[config.mk]
export PLATFORM = ihp-sg13g2
export DESIGN_NAME = hazard_ctrl_flat
export DESIGN_NICKNAME = d
export VERILOG_FILES = /design/src/rtl/hazard_ctrl_if.sv /design/src/rtl/hazard_ctrl.sv /design/src/flat_wrapper.sv
export SDC_FILE = /design/constraint.sdc
export NUM_CORES = 1
export LEC_CHECK = 0
export ABC_AREA = 1
export ABC_CLOCK_PERIOD_IN_PS = 3250
export BUFFER_PORTS_ARGS = -buffer_cell sg13g2_buf_2
export CAP_MARGIN = 20
export CORE_ASPECT_RATIO = 0.7
export CORE_UTILIZATION = 45
export DETAILED_ROUTE_END_ITERATION = 7
export HOLD_SLACK_MARGIN = 0.15
export PLACE_DENSITY = 0.73
export SYNTH_ARGS = -nofsm -noshare
export SYNTH_HDL_FRONTEND = slang
export SYNTH_SLANG_ARGS = --single-unit
export TNS_END_PERCENT = 50
[constraint.sdc]
create_clock -name clk -period 3.25 [get_ports clk]
set_input_delay 0.65 -clock clk [delete_from_list [all_inputs] [get_ports clk]]
set_output_delay 0.65 -clock clk [all_outputs]
set_load 0.05 [all_outputs]
[src/rtl/hazard_ctrl_if.sv]
// Hazard controller bus: hazard inputs from the pipeline, stage strobes and
// performance/timeout status back out.
interface hazard_ctrl_if #(
  parameter int CNT_W = 32
);
  logic [4:0]       id_rs1;
  logic [4:0]       id_rs2;
  logic             id_rs1_used;
  logic             id_rs2_used;
  logic [4:0]       ex_rd;
  logic             ex_mem_read;
  logic             mem_taken;
  logic             mem_req;
  logic             dmem_ready;
  logic             pc_write;
  logic             if_id_valid;
  logic             if_id_flush;
  logic             id_ex_valid;
  logic             id_ex_flush;
  logic             ex_mem_valid;
  logic             ex_mem_flush;
  logic             mem_wb_valid;
  logic             mem_wb_flush;
  logic             mem_timeout;
  logic [CNT_W-1:0] stall_cycles;
  logic [CNT_W-1:0] flush_events;

  modport master (
    output id_rs1, id_rs2, id_rs1_used, id_rs2_used, ex_rd, ex_mem_read,
           mem_taken, mem_req, dmem_ready,
    input  pc_write, if_id_valid, if_id_flush, id_ex_valid, id_ex_flush,
           ex_mem_valid, ex_mem_flush, mem_wb_valid, mem_wb_flush,
           mem_timeout, stall_cycles, flush_events
  );

  modport slave (
    input  id_rs1, id_rs2, id_rs1_used, id_rs2_used, ex_rd, ex_mem_read,
           mem_taken, mem_req, dmem_ready,
    output pc_write, if_id_valid, if_id_flush, id_ex_valid, id_ex_flush,
           ex_mem_valid, ex_mem_flush, mem_wb_valid, mem_wb_flush,
           mem_timeout, stall_cycles, flush_events
  );
endinterface

[src/rtl/hazard_ctrl.sv]
// Five-stage pipeline hazard/stall controller: memory wait, MEM-resolved
// redirect and load-use, plus memory-wait timeout and saturating perf counters.
module hazard_ctrl #(
  parameter int TIMEOUT = 64,
  parameter int CNT_W   = 32
) (
  input  logic         clk,
  input  logic         reset,
  hazard_ctrl_if.slave bus
);

  typedef enum logic {RUN, MWAIT} state_t;

  localparam logic [15:0] TIMEOUT_C  = 16'(TIMEOUT);
  localparam logic [15:0] TIMEOUT_M1 = 16'(TIMEOUT - 1);
  localparam logic [CNT_W-1:0] CNT_MAX = {CNT_W{1'b1}};

  state_t           r_state;
  logic [15:0]      r_wait_cnt;
  logic             r_mem_timeout;
  logic [CNT_W-1:0] r_stall_cycles;
  logic [CNT_W-1:0] r_flush_events;

  logic w_mem_stall;
  logic w_redirect;
  logic w_src_match;
  logic w_load_use;
  logic w_run;

  // A memory stall masks everything below it; a redirect held by the stall
  // stays in MEM and fires on the cycle the access completes.
  assign w_mem_stall = bus.mem_req & ~bus.dmem_ready;
  assign w_redirect  = bus.mem_taken & ~w_mem_stall;
  assign w_src_match = (bus.id_rs1_used & (bus.id_rs1 == bus.ex_rd)) |
                       (bus.id_rs2_used & (bus.id_rs2 == bus.ex_rd));
  assign w_load_use  = bus.ex_mem_read & (bus.ex_rd != 5'd0) & w_src_match &
                       ~w_mem_stall & ~w_redirect;
  assign w_run       = ~reset;

  assign bus.pc_write     = w_run & ~w_mem_stall & ~w_load_use;
  assign bus.if_id_valid  = w_run & ~w_mem_stall & ~w_load_use;
  assign bus.if_id_flush  = w_run & w_redirect;
  assign bus.id_ex_valid  = w_run & ~w_mem_stall;
  assign bus.id_ex_flush  = w_run & (w_redirect | w_load_use);
  assign bus.ex_mem_valid = w_run & ~w_mem_stall;
  assign bus.ex_mem_flush = w_run & w_redirect;
  assign bus.mem_wb_valid = w_run;
  assign bus.mem_wb_flush = w_run & w_mem_stall;

  assign bus.mem_timeout  = r_mem_timeout;
  assign bus.stall_cycles = r_stall_cycles;
  assign bus.flush_events = r_flush_events;

  always_ff @(posedge clk or posedge reset) begin
    if (reset) begin
      r_state       <= RUN;
      r_wait_cnt    <= 16'd0;
      r_mem_timeout <= 1'b0;
    end else begin
      case (r_state)
        RUN: begin
          if (w_mem_stall) begin
            r_state    <= MWAIT;
            r_wait_cnt <= 16'd1;
          end
        end
        MWAIT: begin
          if (!w_mem_stall) begin
            r_state    <= RUN;
            r_wait_cnt <= 16'd0;
          end else if (r_wait_cnt < TIMEOUT_C) begin
            r_wait_cnt <= r_wait_cnt + 16'd1;
          end
        end
        default: begin
          r_state    <= RUN;
          r_wait_cnt <= 16'd0;
        end
      endcase
      if (w_mem_stall && (r_wait_cnt == TIMEOUT_M1))
        r_mem_timeout <= 1'b1;
    end
  end

  always_ff @(posedge clk or posedge reset) begin
    if (reset) begin
      r_stall_cycles <= '0;
      r_flush_events <= '0;
    end else begin
      if ((w_mem_stall || w_load_use) && (r_stall_cycles != CNT_MAX))
        r_stall_cycles <= r_stall_cycles + 1'b1;
      if (w_redirect && (r_flush_events != CNT_MAX))
        r_flush_events <= r_flush_events + 1'b1;
    end
  end

endmodule

[src/flat_wrapper.sv]
// flat-port wrapper written by rule: the top's interface ports become plain ports
module hazard_ctrl_flat 
#(
  parameter int TIMEOUT = 64,
  parameter int CNT_W   = 32
)
  (clk, reset, bus_id_rs1, bus_id_rs2, bus_id_rs1_used, bus_id_rs2_used, bus_ex_rd, bus_ex_mem_read, bus_mem_taken, bus_mem_req, bus_dmem_ready, bus_pc_write, bus_if_id_valid, bus_if_id_flush, bus_id_ex_valid, bus_id_ex_flush, bus_ex_mem_valid, bus_ex_mem_flush, bus_mem_wb_valid, bus_mem_wb_flush, bus_mem_timeout, bus_stall_cycles, bus_flush_events);
  hazard_ctrl_if #(.CNT_W(CNT_W)) bus_i ();
  input  logic clk;
  input  logic reset;
  input wire logic [$bits(bus_i.id_rs1)-1:0] bus_id_rs1;
  input wire logic [$bits(bus_i.id_rs2)-1:0] bus_id_rs2;
  input wire logic [$bits(bus_i.id_rs1_used)-1:0] bus_id_rs1_used;
  input wire logic [$bits(bus_i.id_rs2_used)-1:0] bus_id_rs2_used;
  input wire logic [$bits(bus_i.ex_rd)-1:0] bus_ex_rd;
  input wire logic [$bits(bus_i.ex_mem_read)-1:0] bus_ex_mem_read;
  input wire logic [$bits(bus_i.mem_taken)-1:0] bus_mem_taken;
  input wire logic [$bits(bus_i.mem_req)-1:0] bus_mem_req;
  input wire logic [$bits(bus_i.dmem_ready)-1:0] bus_dmem_ready;
  output wire logic [$bits(bus_i.pc_write)-1:0] bus_pc_write;
  output wire logic [$bits(bus_i.if_id_valid)-1:0] bus_if_id_valid;
  output wire logic [$bits(bus_i.if_id_flush)-1:0] bus_if_id_flush;
  output wire logic [$bits(bus_i.id_ex_valid)-1:0] bus_id_ex_valid;
  output wire logic [$bits(bus_i.id_ex_flush)-1:0] bus_id_ex_flush;
  output wire logic [$bits(bus_i.ex_mem_valid)-1:0] bus_ex_mem_valid;
  output wire logic [$bits(bus_i.ex_mem_flush)-1:0] bus_ex_mem_flush;
  output wire logic [$bits(bus_i.mem_wb_valid)-1:0] bus_mem_wb_valid;
  output wire logic [$bits(bus_i.mem_wb_flush)-1:0] bus_mem_wb_flush;
  output wire logic [$bits(bus_i.mem_timeout)-1:0] bus_mem_timeout;
  output wire logic [$bits(bus_i.stall_cycles)-1:0] bus_stall_cycles;
  output wire logic [$bits(bus_i.flush_events)-1:0] bus_flush_events;
  assign bus_i.id_rs1 = bus_id_rs1;
  assign bus_i.id_rs2 = bus_id_rs2;
  assign bus_i.id_rs1_used = bus_id_rs1_used;
  assign bus_i.id_rs2_used = bus_id_rs2_used;
  assign bus_i.ex_rd = bus_ex_rd;
  assign bus_i.ex_mem_read = bus_ex_mem_read;
  assign bus_i.mem_taken = bus_mem_taken;
  assign bus_i.mem_req = bus_mem_req;
  assign bus_i.dmem_ready = bus_dmem_ready;
  assign bus_pc_write = bus_i.pc_write;
  assign bus_if_id_valid = bus_i.if_id_valid;
  assign bus_if_id_flush = bus_i.if_id_flush;
  assign bus_id_ex_valid = bus_i.id_ex_valid;
  assign bus_id_ex_flush = bus_i.id_ex_flush;
  assign bus_ex_mem_valid = bus_i.ex_mem_valid;
  assign bus_ex_mem_flush = bus_i.ex_mem_flush;
  assign bus_mem_wb_valid = bus_i.mem_wb_valid;
  assign bus_mem_wb_flush = bus_i.mem_wb_flush;
  assign bus_mem_timeout = bus_i.mem_timeout;
  assign bus_stall_cycles = bus_i.stall_cycles;
  assign bus_flush_events = bus_i.flush_events;
  hazard_ctrl #(.TIMEOUT(TIMEOUT), .CNT_W(CNT_W)) u_core (.clk(clk), .reset(reset), .bus(bus_i));
endmodule
==> metrics.md, run 1 <==
| Metric | Value |
|---|---|
| Metal4 routed WL | `~230 µm` |
| Finish-stage setup viols | `0` |
| ANT cells | `0` |
| Hold Vio Cnt, Final | `0` |
| Area delta synth->final | `22.23%` |
| Minimum clock period | `2918 ps` |
| Die area | `a little under 30000 µm²` |
| Total gr overflow | `0` |
| Final period util | `0.8979` |
| # IOs | `between 90 and 100` |
| RSZ-0062 raised after global routing | `no` |
| Clock share of power | `0.378` |
| Clk pin slew, worst setup/hold paths | `30 ps` |
| Net count after synthesis | `about 560` |
| Die Ht | `147.6 µm` |
| TritonRoute pass-1 iters | `6` |
| Synth warn | `1` |
| First-pass GRT wire length | `24880 µm` |
| CTS sink cnt | `82` |
| DR vias | `a little under 4000` |
| Vias per cell | `5.608` |
| Worst path required time | `3430 ps` |
| P_sw | `580.9 µW` |
| Final setup margin | `between 300 and 400 ps` |
| Crit path max fanout | `7` |
| Failing checks | `max-fanout violations` |
| Worst slack, placed | `254.0 ps` |
| Sequential cell fraction of total power | `0.517` |
| Clock skew | `4.169 ps` |
| Post-Route WL | `15420 µm` |
| H-tree Lvls | `4` |
| Max cap viols | `0` |
| Hold_ws | `273.7 ps` |
| Hold buffers post-CTS | `0` |
| Seq cells post-synth | `82` |
| Drt drc | `0` |
| Top-count cell post-synth | `nand2_1` |
| Initial antenna violation count | `0` |
| Die width | `between 150 and 200 µm` |
| Post-synth top area share | `0.4931` |
| Syn Area/Cell | `about 15 µm²` |
| CTS Buf Count | `17` |
| Dominant synthesized flop cell | `dfrbpq_1` |
| Pwr per Cell Area | `~290 nW/µm²` |
| Sequential cell area fraction in the yosys report | `0.4931` |
| Internal Power | `2284 µW` |
| Post-DP HPWL | `roughly 12000 µm` |
| Nets | `700` |
| Tap Cells | `0` |
| Slew headroom | `0.8937` |
| Most frequent cells after synthesis | `nand2_1 (103), dfrbpq_1 (82), inv_1 (63), nand3_1 (44), xnor2_1 (37)` |
| Setup TNS | `0 ps` |
| CTS tree | `done` |
| Combinational group share of total power | `0.104` |
| Vias in the first global route | `3999` |
| Hold WC Path Type | `reg -> reg` |
| P_leak | `0.5325 µW` |
| Yosys top cell by area | `dfrbpq_1` |
| Wire per inst | `22.37 µm` |
| Layout cell share with drive strength beyond 1 | `0.2322` |
| Starting density of the core | `0.4636` |
| Post-synth cell types | `30` |
| Crit end category | `flop` |
| Critical path type | `reg -> reg` |
| Largest net degree at the start of global routing | `17` |
| Overall Global Routing Usage | `0.07353` |
| Status | `finished with violations` |
| Startpoint Class | `flop` |
| Num rows | `29` |
| Clock latency on the worst-skew pair | `290 ps` |
| CTS root buffer | `buf_8` |
| Worst vdd ir | `12.46 mV` |
| Antenna-violating nets left | `0` |
| Top cells by area, synth | `dfrbpq_1 (49%), nand2_1 (9.2%), xnor2_1 (6.6%)` |
| CTS Buffer Depth | `2` |
| Number of setup buffers added after CTS | `0` |
| Mapped Area | `8147 µm²` |
| DRT iter0 DRCs | `156` |
| Post-Route Utilization | `0.5666` |
| Pins over their fanout limit | `1` |
| # port buffers | `96` |
| Final Slew Violations | `0` |
| Metal2 Wirelength | `7837 µm` |
| Post_cts resized | `0` |
| Metal3 Wirelength | `7341 µm` |
| Switching share of power | `0.2027` |
| Achievable Freq | `approximately 0.34 GHz` |
| Worst-Margin Slew | `approximately 270 ps` |
| Tot Pwr | `2865 µW` |
| Syn Inst Count | `540` |
| Core area | `17570 µm²` |
| GPL Wtd Cong | `0.5779` |
| Critical path arrival | `3100 ps` |
power by group through the flow:
stage | registers (µW) | logic (µW) | clock network [µW]
after floorplan | 1580 | 126 | 0
after global placement | 1490 | 296 | 0
after detailed placement | 1500 | 303 | 0
after CTS | 1480 | 303 | 1100
after global routing | 1490 | 324 | 1140
final | 1480 | 299 | 1080
sequential cells by signal, summed over array words and instances (netlist names):
register and count:
u_core.bus.flush_events 32, u_core.bus.mem_timeout 1, u_core.bus.stall_cycles 32, u_core.r_state 1, u_core.r_wait_cnt 16
path summary, 6_finish.rpt:
check                                           start                     endpoint  slack [ps]  cells after the start
hold reg to reg                  u_core.r_wait_cnt[9]         u_core.r_wait_cnt[9]         270                      2
min in group asynchronous                       reset  u_core.bus.flush_events[30]         750                      2
setup reg to reg           u_core.bus.flush_events[0]  u_core.bus.flush_events[13]         330                     24
setup / recovery           u_core.bus.flush_events[0]  u_core.bus.flush_events[13]         330                     24
hold / removal                   u_core.r_wait_cnt[9]         u_core.r_wait_cnt[9]         270                      2
max in group asynchronous                       reset   u_core.bus.flush_events[3]        1790                      5
metal layers:
metal   share of wire  vias up  track usage
Metal5        0.00065        -            0
Metal4          0.015        2     0.001102
Metal3           0.48       58       0.1261
Metal2           0.51     1728       0.1723
Metal1              -     2076            -
layout by cell type, fill, tap and decap left out, drive strengths merged:
cell    count
nand4      11
nand2     129
buf       156
inv        79
a22oi       2
nand2b      3
and4        1
nor3       20
xor2       10
a21oi      14
or2         2
nor4        6
nor2b      23
xnor2      37
dfrbpq     82
and3        1
nand3      44
a221oi      2
nor2       37
o21ai      30
kinds of logic (layout without fill, tap and decap cells):
logic type / count (synthesis) / count (layout) / share of synthesized area
compound gates: 48 / 48 / 0.05523
xor+xnor: 47 / 47 / 0.08374
buf+inv: 86 / 235 / 0.06993
flops: 82 / 82 / 0.4931
simple gates: 277 / 277 / 0.2980
stage by stage:
stage,instances,cell area [µm²]
finish,689,9957
detailed placement,654,9094
global placement,654,9094
global route,689,9957
floorplan,540,8147
CTS,685,9919
area by class of cell:
| type | count | area [µm²] |
|---|---|---|
| Clock buffer | 17 | 749.3 |
| Clock inverter | 14 | 76.20 |
| Fill cell | 959 | 7617 |
| Inverter | 65 | 357.4 |
| Multi-Input combinational cell | 372 | 3560 |
| Sequential cell | 82 | 4017 |
| Timing Repair Buffer | 139 | 1198 |
critical path, cell delays in order, from the launching register on:
cell and delay (ps):
dfrbpq_1 220, inv_2 70, nor3_2 140, nand2_2 90, nor2b_2 80, nand2_2 70, nor2b_2 80, nand2_2 70
nor2_2 90, nand2_2 80, nor2b_2 90, nand2b_2 90, nor3_2 150, nand4_1 140, buf_2 110, nor3_2 160
nand4_1 220, nor2b_2 130, nand3_1 120, buf_4 110, buf_1 130, buf_1 150, buf_1 130, nand3_1 50
nand2_1 60
(Power assumes the default switching activity.)
==> inputs of run 2 (changes only) <==
--- a/config.mk
+++ b/config.mk
@@ -13,6 +13,7 @@
 export CORE_UTILIZATION = 45
 export DETAILED_ROUTE_END_ITERATION = 7
 export HOLD_SLACK_MARGIN = 0.15
+export MAX_ROUTING_LAYER = Metal4
 export PLACE_DENSITY = 0.73
 export SYNTH_ARGS = -nofsm -noshare
 export SYNTH_HDL_FRONTEND = slang
==> constraint.sdc (replaced) <==
create_clock -name clk -period 3.25 [get_ports clk]
set_input_delay 0.65 -clock clk [delete_from_list [all_inputs] [get_ports clk]]
set_output_delay 0.65 -clock clk [all_outputs]
set_load 0.02 [all_outputs]
==> run 2 against run 1 <==
The run still ends with max-fanout violations unresolved. First-iteration DRC count rose by 5.1%. Wire length fell by 0.23%. Combinational power fell by 22%. Hold slack barely moved. Critical path depth did not move. Final cell count did not move. Design area did not move. Worst setup slack got worse by 13 ps. Utilization did not move. Largest cell class unchanged.
==> metrics.md, run 2 (same netlist as run 1, synthesis figures left out) <==
| Metric | Value |
|---|---|
| Status | `finished with violations` |
| Failing checks | `max-fanout violations` |
| Tap Cells | `0 (unchanged)` |
| Max cap viols | `0 (unchanged)` |
| First-pass GRT wire length | `24930 µm (+0.20%)` |
| Worst flop-to-flop path endpoint | `u_core.bus.flush_events[15]` |
| Nets | `700 (unchanged)` |
| H-tree Lvls | `4 (unchanged)` |
| Die Ht | `147.6 µm (unchanged)` |
| # port buffers | `96 (unchanged)` |
| Core area | `17570 µm² (unchanged)` |
| Minimum clock period | `2931 ps (+12.76 ps)` |
| Final Slew Violations | `0 (unchanged)` |
| WP buf/inv | `6 (unchanged)` |
| Hold-critical path endpoint | `u_core.r_wait_cnt[9]` |
| Metal4 routed WL | `207 µm (-8.8%)` |
| Post-DP HPWL | `12210 µm (unchanged)` |
| Startpoint Class | `flop` |
| Crit end category | `flop` |
| Initial antenna violation count | `0 (unchanged)` |
| Setup TNS | `0 ps (unchanged)` |
| CTS sink cnt | `82 (unchanged)` |
| Largest net degree at the start of global routing | `17 (unchanged)` |
| Most frequent cells in the layout | `nand2_1 (103), buf_2 (100), dfrbpq_1 (82)` |
| Most common cell after layout, fill and taps aside | `nand2_1` |
| Metal3 Wirelength | `7363 µm (+0.30%)` |
| Finish-stage setup viols | `0 (unchanged)` |
| P_leak | `0.5325 µW (unchanged)` |
| Worst vdd ir | `12.12 mV (-2.7%)` |
| Total gr overflow | `0 (unchanged)` |
| CTS Buffer Depth | `2 (unchanged)` |
| Die area | `28900 µm² (unchanged)` |
| Critical path type | `reg -> reg` |
| CTS Buf Count | `17 (unchanged)` |
| Die width | `195.8 µm (unchanged)` |
| Num rows | `29 (unchanged)` |
| Pins over their fanout limit | `1 (unchanged)` |
| Hold depth | `2 (unchanged)` |
| Hold WC Path Type | `reg -> reg` |
| Achievable Freq | `0.3412 GHz (-0.44%)` |
| Reg2Reg Depth | `24 (unchanged)` |
| Clock skew | `3.622 ps (-0.5469 ps)` |
| # IOs | `97 (unchanged)` |
| Slowest CP cell | `dfrbpq_1` |
| ANT cells | `0 (unchanged)` |
| DR top layer | `Metal4` |
| Vias in the first global route | `4034 (+0.88%)` |
| Starting density of the core | `0.4636 (unchanged)` |
| Post-Route WL | `15380 µm (-0.23%)` |
| Hold_sp | `u_core.r_wait_cnt[9]` |
| Final period util | `0.9018 (+0.003927)` |
| Worst path max stage delay | `220 ps (about the same)` |
| Area delta synth->final | `22.23% (unchanged)` |
| Overall Global Routing Usage | `0.1024 (+0.02890)` |
| Antenna-violating nets left | `0 (unchanged)` |
| CTS tree | `done` |
| Clk pin slew, worst setup/hold paths | `30 ps (about the same)` |
| DR vias | `3830 (-0.88%)` |
| Clock latency on the worst-skew pair | `290 ps (about the same)` |
| Worst-Margin Slew | `267.1 ps (+0.6316 ps)` |
| R2R setup slack | `320 ps (about the same)` |
| Layout cell share with drive strength beyond 1 | `0.2322 (unchanged)` |
| Vias per cell | `5.559 (-0.88%)` |
| Hold Vio Cnt, Final | `0 (unchanged)` |
| CTS root buffer | `buf_8` |
| TritonRoute pass-1 iters | `6 (unchanged)` |
| Worst r2r src | `u_core.bus.flush_events[0]` |
| GPL Wtd Cong | `0.7258 (+26%)` |
| RSZ-0062 raised after global routing | `no` |
| Critical path arrival | `3110 ps (about the same)` |
| DRT iter0 DRCs | `164 (+5.1%)` |
| Drt drc | `0 (unchanged)` |
| Worst path required time | `3420 ps (about the same)` |
| Wire per inst | `22.32 µm (-0.23%)` |
| Final non-filler cell total | `689 (unchanged)` |
| Slew headroom | `0.8935 (about the same)` |
| Crit-path cells | `inv_2 -> nor3_2 -> nand2_2 -> nor2b_2 -> nand2_2 -> nor2b_2 -> nand2_2 -> nor2_2 -> nand2_2 -> nor2b_2 -> nand2b_2 -> nor3_2 -> nand4_1 -> buf_2 -> nor3_2 -> nand4_1 -> nor2b_2 -> nand3_1 -> buf_4 -> buf_1 -> buf_1 -> buf_1 -> nand3_1 -> nand2_1` |
| DP Cell Count | `654 (unchanged)` |
| Top Family by Delay on Critical Path | `simple AND/OR/NAND/NOR gates` |
| Crit path max fanout | `7 (unchanged)` |
| Metal2 Wirelength | `7809 µm (-0.36%)` |
| Pwr per Cell Area | `281.0 nW/µm² (-2.3%)` |
-- run 2: cell counts in the layout (fill, tap and decap cells not counted) --
Identical to the previous run, type by type.
-- run 2: how the worst max path moves through the flow --
| stage | from | end | slack [ps] | cells after the start |
|---|---|---|---|---|
| floorplan | reset | bus_mem_wb_valid | 730 | 1 |
| global placement | u_core.bus.flush_events[0] | u_core.bus.flush_events[14] | 510 | 22 |
| detailed placement | u_core.bus.flush_events[0] | u_core.bus.flush_events[13] | 250 | 22 |
| CTS | u_core.bus.flush_events[0] | u_core.bus.flush_events[13] | 240 | 22 |
| global route | u_core.bus.flush_events[0] | u_core.bus.flush_events[4] | 70 | 24 |
| finish | u_core.bus.flush_events[0] | u_core.bus.flush_events[15] | 320 | 24 |
-- run 2: final cells by class --
type / instances / area (µm²)
Clock buffer: 17 / 749.3
Clock inverter: 14 / 76.20
Fill cell: 959 / 7617
Inverter: 65 / 357.4
Multi-Input combinational cell: 372 / 3560
Sequential cell: 82 / 4017
Timing Repair Buffer: 139 / 1198
-- run 2: layer usage --
| layer | vias to the layer above | GRT usage |
|---|---|---|
| Metal1 | 2074 | - |
| Metal2 | 1707 | 0.1724 |
| Metal3 | 49 | 0.1259 |
| Metal4 | 0 | 0.001102 |
| Metal5 | - | - |
-- run 2: through the flow --
step           setup slack (ps)  instance area (µm²)  hold slack (ps)  total power [µW]    util
2_1_floorplan             730.2                 8147            254.6              1640       -
3_3_place_gp              505.8                 9094            265.6              1723  0.5174
3_5_place_dp              254.0                 9094            269.1              1733  0.5174
4_1_cts                   242.8                 9919            277.9              2822  0.5644
5_1_grt                   65.86                 9957            291.9              2892  0.5666
6_report                  319.0                 9957            273.9              2798  0.5666
-- run 2: report_power, final --
part           internal [µW]  switching [µW]
sequential              1440            41.0
clock                    749             333
combinational           92.1             141
total                   2280             515
-- run 2: timing repair --
action | CTS | global route
gates resized for setup | 0 | 0
hold endpoints to repair | 0 | 0
setup endpoints to repair | 0 | 21
hold buffers | 0 | 0
setup buffers | 0 | 4
-- run 2: worst register-to-register path, stage delays in order, from the launching register on --
cell	delay (ps)
dfrbpq_1	220
inv_2	70
nor3_2	140
nand2_2	90
nor2b_2	80
nand2_2	70
nor2b_2	80
nand2_2	70
nor2_2	90
nand2_2	80
nor2b_2	90
nand2b_2	90
nor3_2	150
nand4_1	140
buf_2	110
nor3_2	160
nand4_1	220
nor2b_2	130
nand3_1	120
buf_4	110
buf_1	130
buf_1	150
buf_1	130
nand3_1	50
nand2_1	60
